## config.mk

```make
export PLATFORM = asap7
export DESIGN_NAME = ipv4_header_serializer
export DESIGN_NICKNAME = d
export VERILOG_FILES = /design/src/rtl/ipv4_header_serializer.sv
export SDC_FILE = /design/constraint.sdc
export NUM_CORES = 1
export LEC_CHECK = 0
export BUFFER_PORTS_ARGS = -buffer_cell BUFx2_ASAP7_75t_R
export CORE_AREA = 1 1 17.8 18
export CORNER = WC
export DETAILED_ROUTE_END_ITERATION = 8
export DIE_AREA = 0 0 18.8 19
export PLACE_DENSITY = 0.81
export SETUP_SLACK_MARGIN = 2.0
export SYNTH_ARGS = -nofsm -noshare
export SYNTH_HDL_FRONTEND = slang
export SYNTH_SLANG_ARGS = --single-unit
```

## constraint.sdc

```tcl
# times in ps, capacitances in fF
create_clock -name CLK -period 420 [get_ports CLK]
set_input_delay 21 -clock CLK [delete_from_list [all_inputs] [get_ports CLK]]
set_output_delay 21 -clock CLK [all_outputs]
set_load 2 [all_outputs]
```

## src/rtl/ipv4_header_serializer.sv

```systemverilog
// Latches one IPv4 header plus its precomputed checksum and streams it as five
// big-endian 32-bit beats. Define IPV4_HDR_STATS_EN to add the HDR_COUNT port.
module ipv4_header_serializer (
   input  logic        CLK,
   input  logic        RST,
   input  logic        HDR_VALID,
   output logic        HDR_READY,
   input  logic [7:0]  VERSION,
   input  logic [7:0]  SERVICE_TYPE,
   input  logic [15:0] LENGTH,
   input  logic [15:0] IDENTIFICATION,
   input  logic [15:0] FLAGS_AND_FRAGMENT,
   input  logic [7:0]  TTL,
   input  logic [7:0]  PROTOCOL,
   input  logic [31:0] SRC_IP_ADDRESS,
   input  logic [31:0] DST_IP_ADDRESS,
   input  logic [15:0] CHECKSUM,
   output logic        OUT_VALID,
   input  logic        OUT_READY,
   output logic [31:0] OUT_DATA,
   output logic        OUT_LAST
`ifdef IPV4_HDR_STATS_EN
   ,
   output logic [31:0] HDR_COUNT
`endif
);

   typedef enum logic {
      IDLE,
      SEND
   } state_t;

   typedef struct packed {
      logic [7:0]  version;
      logic [7:0]  service_type;
      logic [15:0] length;
      logic [15:0] identification;
      logic [15:0] flags_and_fragment;
      logic [7:0]  ttl;
      logic [7:0]  protocol;
      logic [15:0] checksum;
      logic [31:0] src_ip_address;
      logic [31:0] dst_ip_address;
   } hdr_t;

   localparam logic [2:0] LAST_BEAT = 3'd4;

   state_t      state_q, state_d;
   logic [2:0]  beat_q, beat_d;
   hdr_t        hdr_q, hdr_d;
   hdr_t        hdr_in;
   logic        out_valid_q, out_valid_d;
   logic [31:0] out_data_q, out_data_d;
   logic        out_last_q, out_last_d;
   logic        hdr_accept;
   logic        beat_accept;

   // Word layout on the wire; first transmitted byte lands in [31:24].
   function automatic logic [31:0] beat_word(input hdr_t h, input logic [2:0] b);
      case (b)
         3'd0:    beat_word = {h.version, h.service_type, h.length};
         3'd1:    beat_word = {h.identification, h.flags_and_fragment};
         3'd2:    beat_word = {h.ttl, h.protocol, h.checksum};
         3'd3:    beat_word = h.src_ip_address;
         3'd4:    beat_word = h.dst_ip_address;
         default: beat_word = '0;
      endcase
   endfunction

   assign hdr_in = {VERSION, SERVICE_TYPE, LENGTH, IDENTIFICATION, FLAGS_AND_FRAGMENT,
                    TTL, PROTOCOL, CHECKSUM, SRC_IP_ADDRESS, DST_IP_ADDRESS};

   // Ready in the last-beat window lets the next header follow without a bubble.
   assign HDR_READY   = !RST && ((state_q == IDLE) ||
                                 (state_q == SEND && beat_q == LAST_BEAT && OUT_READY));
   assign hdr_accept  = HDR_VALID && HDR_READY;
   assign beat_accept = out_valid_q && OUT_READY;

   always_comb begin
      // NOTE: every signal written here gets a default first, so no path leaves
      // one unassigned and no latch is inferred.
      state_d     = state_q;
      beat_d      = beat_q;
      hdr_d       = hdr_q;
      out_valid_d = out_valid_q;
      out_data_d  = out_data_q;
      out_last_d  = out_last_q;

      if (state_q == SEND && beat_accept) begin
         if (beat_q == LAST_BEAT) begin
            state_d     = IDLE;
            beat_d      = '0;
            out_valid_d = 1'b0;
            out_data_d  = '0;
            out_last_d  = 1'b0;
         end else begin
            beat_d      = beat_q + 3'd1;
            out_data_d  = beat_word(hdr_q, beat_q + 3'd1);
            out_last_d  = ((beat_q + 3'd1) == LAST_BEAT);
         end
      end

      // A new header overrides the retirement of the previous one.
      if (hdr_accept) begin
         state_d     = SEND;
         beat_d      = '0;
         hdr_d       = hdr_in;
         out_valid_d = 1'b1;
         out_data_d  = beat_word(hdr_in, 3'd0);
         out_last_d  = 1'b0;
      end
   end

   always_ff @(posedge CLK) begin
      // NOTE: sequential state uses non-blocking assignments so every register
      // samples pre-edge values regardless of statement order.
      if (RST) begin
         state_q     <= IDLE;
         beat_q      <= '0;
         // NOTE: the holding registers are reset too; they are plain flops, not
         // a memory array, and a defined value after reset is required.
         hdr_q       <= '0;
         out_valid_q <= 1'b0;
         out_data_q  <= '0;
         out_last_q  <= 1'b0;
      end else begin
         state_q     <= state_d;
         beat_q      <= beat_d;
         hdr_q       <= hdr_d;
         out_valid_q <= out_valid_d;
         out_data_q  <= out_data_d;
         out_last_q  <= out_last_d;
      end
   end

   assign OUT_VALID = out_valid_q;
   assign OUT_DATA  = out_data_q;
   assign OUT_LAST  = out_last_q;

`ifdef IPV4_HDR_STATS_EN
   logic [31:0] hdr_count_q;

   always_ff @(posedge CLK) begin
      if (RST) begin
         hdr_count_q <= '0;
      end else if (beat_accept && beat_q == LAST_BEAT) begin
         hdr_count_q <= hdr_count_q + 32'd1;
      end
   end

   assign HDR_COUNT = hdr_count_q;
`endif

endmodule

```

# Yosys cells after proc, flatten, opt, wreduce, memory -nomap -nowiden
# Index checks and enable logic that the tools add are counted.
dict set report word_totals {
  ff_bits 197
  latch_bits 0
  mem_bits_rw 0
  rom_bits 0
  out_inout_bits 35
  n_memories 0
}
dict set report classes {
  addsub 1
  mul 0
  div 0
  order_cmp 0
  n_eq_ne 5
  shifts 0
  n_mux 9
  bitwise_logic 1
  reduce_logical 13
}
# operator n
set op_table {}
lappend op_table {{$pmux 32 s5} 1}
lappend op_table {{$mux 32} 3}
lappend op_table {{$eq 3x2->1 const B} 2}
lappend op_table {{$eq 3x3->1 const B} 2}
lappend op_table {{$logic_and 1x1->1} 6}
lappend op_table {{$mux 1} 4}
lappend op_table {{$reduce_bool 2->1} 2}
lappend op_table {{$add 3x1->3 const B} 1}
lappend op_table {{$eq 3x1->1 const B} 1}
lappend op_table {{$logic_not 3->1} 1}
lappend op_table {{$mux 3} 1}
lappend op_table {{$reduce_and 2->1} 1}
lappend op_table {{$reduce_or 2->1} 1}
lappend op_table {{$logic_not 1->1} 1}
lappend op_table {{$logic_or 1x1->1} 1}
lappend op_table {{$not 1->1} 1}

# Depth between registers and ports, before layout
# Gate-level depths: netlist of the first run.
dict set report depth {
  ltp_word 8
  mapped_depth 9
  depth_no_buf 5
}

# Worst setup path before layout of the first run
# Ideal clock, no wire load.
dict set report synth_path {
  path_kind {register to register}
  from {register beat_q[2]}
  to {register out_data_q[27], in the netlist OUT_DATA[27]}
  setup_ps 8.5
  arrival_ps 400.7
  required_time_ps 411.5
  path_slack_ps 10.8
  stages_incl_launch_ff 8
  n_path_buf 3
  period_less_slack_ps 409.2
  cell_sequence {DFFHQNx1 BUFx4f AND2x4 BUFx3 OA211x2 OR4x1 AO32x1 BUFx2}
}
dict set report synth_via {
  elab_chain_len 7
  elab_cells_between_ends 17
}
# element line_no
set synth_lines {}
lappend synth_lines {{from (decl)} 49} ;# logic [2:0] beat_q, beat_d;
lappend synth_lines {{from (signal assigned)} 128} ;# beat_q <= beat_d;
lappend synth_lines {{branches (longest 7 deep; another with $add 3x1->3)} n/a}
lappend synth_lines {{to (signal assigned)} 131} ;# out_data_q <= out_data_d;
lappend synth_lines {{to (decl)} 53} ;# logic [31:0] out_data_q, out_data_d;
# Several ways; the timed one is not identified. The select of a mux whose other input is x is not followed.
# A chain may end at the register's enable or synchronous reset.

# Worst setup path in the final report of the first run
dict set report layout_path {
  from {register beat_q[2]}
  to {output HDR_READY}
}
dict set report layout_via {
  elab_chain_len 5
}
# element line_no
set layout_lines {}
lappend layout_lines {{$eq 3x3->1} 75} ;# (state_q == SEND && beat_q == LAST_BEAT && OUT_READY));
lappend layout_lines {{$logic_and 1x1->1 (2 in series)} 75}
lappend layout_lines {{$logic_or 1x1->1} 74} ;# assign HDR_READY = !RST && ((state_q == IDLE) ||
lappend layout_lines {{$logic_and 1x1->1} 74}
lappend layout_lines {{to (decl)} 7} ;# output logic HDR_READY,
# No other way between the ends.

==> results.py, run 1 <==
metrics = {
    "synthesis": {
        "async_flop_share": 0,
        "ys_ff_latch": 197,
        "syn_avg_cell_area_um2": 0.125,
        "synth.most_common_cell": "BUFx2",
        "synthCells": 1111,
        "ys.flop_type": "DFFHQNx1",
        "yosysUniqueCellTypes": 29,
        "syn_area_um2": 139,
        "synthesis.nets": 1275,
        "synth_top_cells_by_count": "BUFx2, AO32x1, DFFHQNx1, INVx1, AOI211x1",
        "seq_area_frac_synth": 0.413,
        "ys.warnings.count": 1,
        "synthTopCellsByArea": "DFFHQNx1, AO32x1, BUFx2",
        "synth_top_cell_by_area": "DFFHQNx1",
        "synth_top_area_frac": 0.413,
    },
    "floorplanning": {
        "die_h_um": 19,
        "die_w_um": 18.8,
        "die_area_um2": 357,
        "rows": 62,
        "initial_core_util": 0.497,
        "ios": 199,
        "fp.coreArea_um2": 280,
    },
    "place": {
        "numPortBuffers": 198,
        "hpwl_um": 2230,
        "globalplace.congestion": 0.556,
        "pre_cts_ws_ps": -3.31,
        "place_area_um2": 139,
    },
    "setup_path": {
        "path_max_fanout": 3,
        "crit_arrival_ps": 435,
        "startpoint_type": "flip-flop",
        "crit_path_end_kind": "output port",
        "cp.required_ps": 399,
        "crit_type": "flip-flop to output port",
    },
    "sta": {
        "setup_tns_ps": -990,
        "slew_violations": 0,
        "layout_min_cycle_time_ps": 456,
        "setup_viol": 74,
        "max_freq_mhz": 2190,
        "period_share": 1.09,
        "timing.slew.headroom": 0.201,
        "grt_setup_unrepaired": "yes",
        "tightest_slew_ps": 256,
        "hold_violations": 18,
        "whs_ps": -18.3,
        "layout_setup_ws_ps": -36.0,
        "fin_worst_skew_ps": 11.1,
    },
    "pwr": {
        "power_density_nw_per_um2": 5730,
        "vdd_ir_drop_max_uv": 2850,
        "p_int_mw": 0.778,
        "seq_power_share": 0.460,
        "sw_frac_of_total": 0.283,
        "comb_power_share": 0.203,
        "p_sw_mw": 0.308,
        "p_clk_frac": 0.337,
        "leakage_nw": 2260,
    },
    "routing": {
        "wl_m2_um": 1290,
        "routedWlPerCell_um": 2.32,
        "m3_length_um": 2110,
        "wl_m4_um": 579,
        "vias_per_cell": 7.25,
        "routed_wl_um": 4160,
        "drt-pass1-iter-count": 4,
        "antenna_left": 0,
        "routed.top_layer": "M5",
        "drt_iter0_markers": 381,
        "num_vias": 13000,
        "route.detailed.drc": 0,
    },
    "clocking": {
        "cts_root_buf": "BUFx4",
        "clk_pin_slew_worst_paths_ps": 30,
        "cts_made_buffers": 17,
        "h-tree-depth": 4,
        "clockBufferDepth": 2,
        "cts_tree": "built",
        "clock-sinks": 197,
        "clock_latency_ps": 133,
    },
    "hold_path": {
        "hp-class": "primary input to flip-flop",
    },
    "grt": {
        "grt_max_degree": 120,
        "grt_pass1_wl_um": 5210,
        "grt_pass1_vias": 10100,
        "grt_usage": 0.115,
        "overflow": 0,
    },
    "cells_and_area": {
        "fin_area_um2": 190,
        "layout-drive-gt1-share": 0.537,
        "diodes": 0,
        "layout.nets": 1816,
        "area_growth_pct": 36.5,
    },
    "outcome": {
        "outcome": "complete, but fails checks",
        "violations": "hold timing, setup timing",
    },
    "flow_run": {
        "maxCapViolCount": 0,
    },
}
-- final timing paths --
| check | startpoint | endpoint | slack (ps) | cells after the start |
|---|---|---|---|---|
| worst max-delay path | beat_q[2] | HDR_READY | -36 | 7 |
| worst min-delay path | DST_IP_ADDRESS[21] | hdr_q[21] | -18 | 4 |
| worst max register to register | beat_q[2] | hdr_q[17] | -25 | 8 |
| worst min register to register | hdr_q[64] | hdr_q[64] | 94 | 2 |
-- state kept, by name, indices dropped and copies added, names as in the netlist --
name,cells
hdr_q,160
OUT_DATA,32
beat_q,3
OUT_LAST,1
OUT_VALID,1
-- logic make-up after synthesis --
logic type,after synthesis,synth area share
buffers and inverters,485,0.226
AO/OA/AOI/OAI,335,0.299
flip-flops,197,0.413
AND/OR/NAND/NOR,93,0.0616
XOR/XNOR,1,0.00115
-- final cells by class --
type / instances / area (um^2)
clock inverters: 13 / 3.82
repair buffers: 809 / 61.7
multi-input cells: 429 / 50.6
clock buffers: 19 / 3.92
inverters: 198 / 8.76
well taps: 124 / 3.62
fillers: 1133 / 90.4
flip-flops and latches: 197 / 57.5
-- routing by layer --
metal	vias to the layer above	global-route usage
M4	180	0.0442
M2	6626	0.261
M6	0	0
M1	4819	-
M7	-	0
M5	0	0.0342
M3	1338	0.223
-- timing repair --
action                                  4_1_cts  5_1_grt
pin swaps                                     3        2
hold endpoints to repair                    194      183
setup buffers                                 7        8
cloned                                        1        2
hold buffers                                248      299
resized for setup                            16       17
endpoints found under the setup margin       47      168
-- stage by stage --
step	cells	power [mW]	utilization
after floorplan	1111	0.644	-
after global placement	1193	0.653	0.498
after detailed placement	1193	0.655	0.498
after CTS	1481	1.04	0.594
after global routing	1789	1.11	0.678
final	1789	1.09	0.678
-- critical path, cell delays in order, from the launching register on --
cell and delay (ps):
DFFHQNx2 99, INVx2 18, AND4x1 51, NOR2x1 27, NOR2x1 29, BUFx6f 35
BUFx12f 24, BUFx6f 22
-- placed cells by master, fill, tap and decap left out, drive strengths merged --
cell type,Yosys,final
OAI21,22,22
AOI211,32,32
AND3,11,11
NOR2,22,22
AOI21,1,1
AND2,19,19
AO21,19,19
AO32,199,199
AO221,16,16
OAI22,26,26
OR2,2,2
NAND2,22,22
CKINVDC,0,11
XNOR2,1,1
AND4,1,1
OA21,3,3
DFFHQN,197,197
BUF,287,828
OA211,17,17
INV,198,200
OR4,9,9
OR3,7,7
-- power groups by stage --
| stage | clock (mW) | sequential [mW] | combinational, mW |
|---|---|---|---|
| after floorplan | 0 | 0.512 | 0.132 |
| after global placement | 0 | 0.515 | 0.138 |
| after detailed placement | 0 | 0.515 | 0.140 |
| after CTS | 0.367 | 0.500 | 0.173 |
| after global routing | 0.379 | 0.502 | 0.229 |
| final | 0.367 | 0.501 | 0.221 |
(Power assumes the default switching activity.)
==> inputs of run 2 (changes only) <==
Settings changed: PLACE_DENSITY 0.81 to 0.76.
==> results.py, run 2 (synthesis gave the netlist of run 1 again) <==
metrics = {
    "floorplanning": {
        "die_h_um": 19,
        "die_w_um": 18.8,
        "rows": 62,
        "die_area_um2": 357,
        "initial_core_util": 0.497,
        "fp.coreArea_um2": 280,
        "ios": 199,
    },
    "sta": {
        "fin_worst_skew_ps": 9.82,
        "setup_viol": 188,
        "layout_min_cycle_time_ps": 457,
        "period_share": 1.09,
        "hold_violations": 0,
        "timing.slew.headroom": 0.0360,
        "tightest_slew_ps": 308,
        "slew_violations": 0,
        "layout_setup_ws_ps": -36.6,
        "grt_setup_unrepaired": "yes",
        "max_freq_mhz": 2190,
    },
    "setup_path": {
        "slowest_stage": "DFFHQNx2",
        "crit_arrival_ps": 559,
        "worstPathCellList": "INVx2 -> AND4x1 -> NOR2x1 -> NOR2x2 -> BUFx3 -> BUFx6f -> BUFx12f -> BUFx6f -> BUFx12f -> AO32x1",
        "crit_type": "flip-flop to flip-flop",
        "max_stage_delay_ps": 102,
        "crit_path_end_kind": "flip-flop",
        "startpoint_type": "flip-flop",
        "path_max_fanout": 7,
        "cp.required_ps": 522,
    },
    "routing": {
        "route.detailed.drc": 0,
        "m3_length_um": 2020,
        "routed_wl_um": 4030,
        "drt_iter0_markers": 467,
        "routedWlPerCell_um": 2.28,
        "antenna_left": 0,
        "vias_per_cell": 7.17,
        "wl_m2_um": 1350,
        "drt-pass1-iter-count": 4,
        "wl_m4_um": 497,
        "num_vias": 12700,
    },
    "place": {
        "numPortBuffers": 198,
        "hpwl_um": 2200,
        "place_area_um2": 139,
        "globalplace.congestion": 0.552,
    },
    "grt": {
        "overflow": 0,
        "grt_pass1_vias": 10000,
        "grt_max_degree": 109,
        "grt_pass1_wl_um": 5070,
        "grt_usage": 0.112,
    },
    "cells_and_area": {
        "layout.nets": 1797,
        "utilization": 0.680,
        "diodes": 0,
        "largest_register": "hdr_q",
        "final_cell_mix": "BUFx2, AO32x1, DFFHQNx1",
        "largest_register_ffs": 160,
        "layout_commonest_cell": "BUFx2",
        "layout-drive-gt1-share": 0.531,
        "area_growth_pct": 36.9,
        "fin_area_um2": 191,
    },
    "flow_run": {
        "maxCapViolCount": 0,
    },
    "clocking": {
        "clk_pin_slew_worst_paths_ps": 32,
        "clock_latency_ps": 130,
        "cts_root_buf": "BUFx4",
        "h-tree-depth": 4,
        "clockBufferDepth": 2,
        "clock-sinks": 197,
        "cts_tree": "built",
        "cts_made_buffers": 17,
    },
    "outcome": {
        "outcome": "complete, but fails checks",
        "violations": "setup timing",
    },
    "pwr": {
        "vdd_ir_drop_max_uv": 3010,
        "power_density_nw_per_um2": 5770,
        "leakage_nw": 2330,
    },
    "hold_path": {
        "hp-class": "primary input to flip-flop",
    },
}
-- run 2: path summary, 6_finish.rpt --
kind	from	to	slack (ps)	depth (start not counted)
hold / removal	DST_IP_ADDRESS[8]	hdr_q[8]	6	5
hold reg to reg	hdr_q[91]	hdr_q[91]	94	2
setup reg to reg	beat_q[2]	hdr_q[76]	-37	10
setup / recovery	beat_q[2]	hdr_q[76]	-37	10
-- run 2: layout make-up --
| cell class | count | area (um^2) |
|---|---|---|
| flip-flops and latches | 197 | 57.5 |
| fillers | 1216 | 89.7 |
| inverters | 198 | 8.75 |
| repair buffers | 790 | 63.4 |
| multi-input cells | 429 | 50.4 |
| well taps | 124 | 3.62 |
| clock buffers | 19 | 4.24 |
| clock inverters | 13 | 2.70 |
-- run 2: critical path, delay by kind of cell (launching register included) --
kind            cells  cell delay (ps)
buf+inv             6              168
simple gates        3              118
flops               1              102
compound gates      1               37
-- run 2: per-layer routing --
metal,vias up,track usage
M2,6586,0.263
M4,151,0.0375
M5,2,0.0397
M3,1171,0.212
M1,4781,-
M6,0,0
M7,-,0
-- run 2: what timing repair did --
action | 4_1_cts | 5_1_grt
setup buffers | 6 | 5
gates resized for setup | 25 | 62
endpoints found under the hold margin | 194 | 173
pin swaps | 0 | 5
hold buffers | 247 | 275
gates cloned | 4 | 14
endpoints found under the setup margin | 23 | 195
-- run 2: power by group --
group          switching, mW  internal [mW]
clock network          0.183          0.187
logic                 0.0970          0.129
registers             0.0198          0.480
total                  0.300          0.797
-- run 2: through the flow --
stage                     power (mW)  cells  setup slack (ps)  setup TNS (ps)  hold slack, ps
after floorplan                0.644   1111              10.8               0            61.0
after global placement         0.653   1188              13.3               0            62.6
after detailed placement       0.654   1188              6.57               0            62.9
after CTS                       1.04   1477             -27.3           -2076           -72.8
after global routing            1.12   1770             -48.2           -5332         -0.0181
final                           1.10   1770             -36.6           -3072            5.80
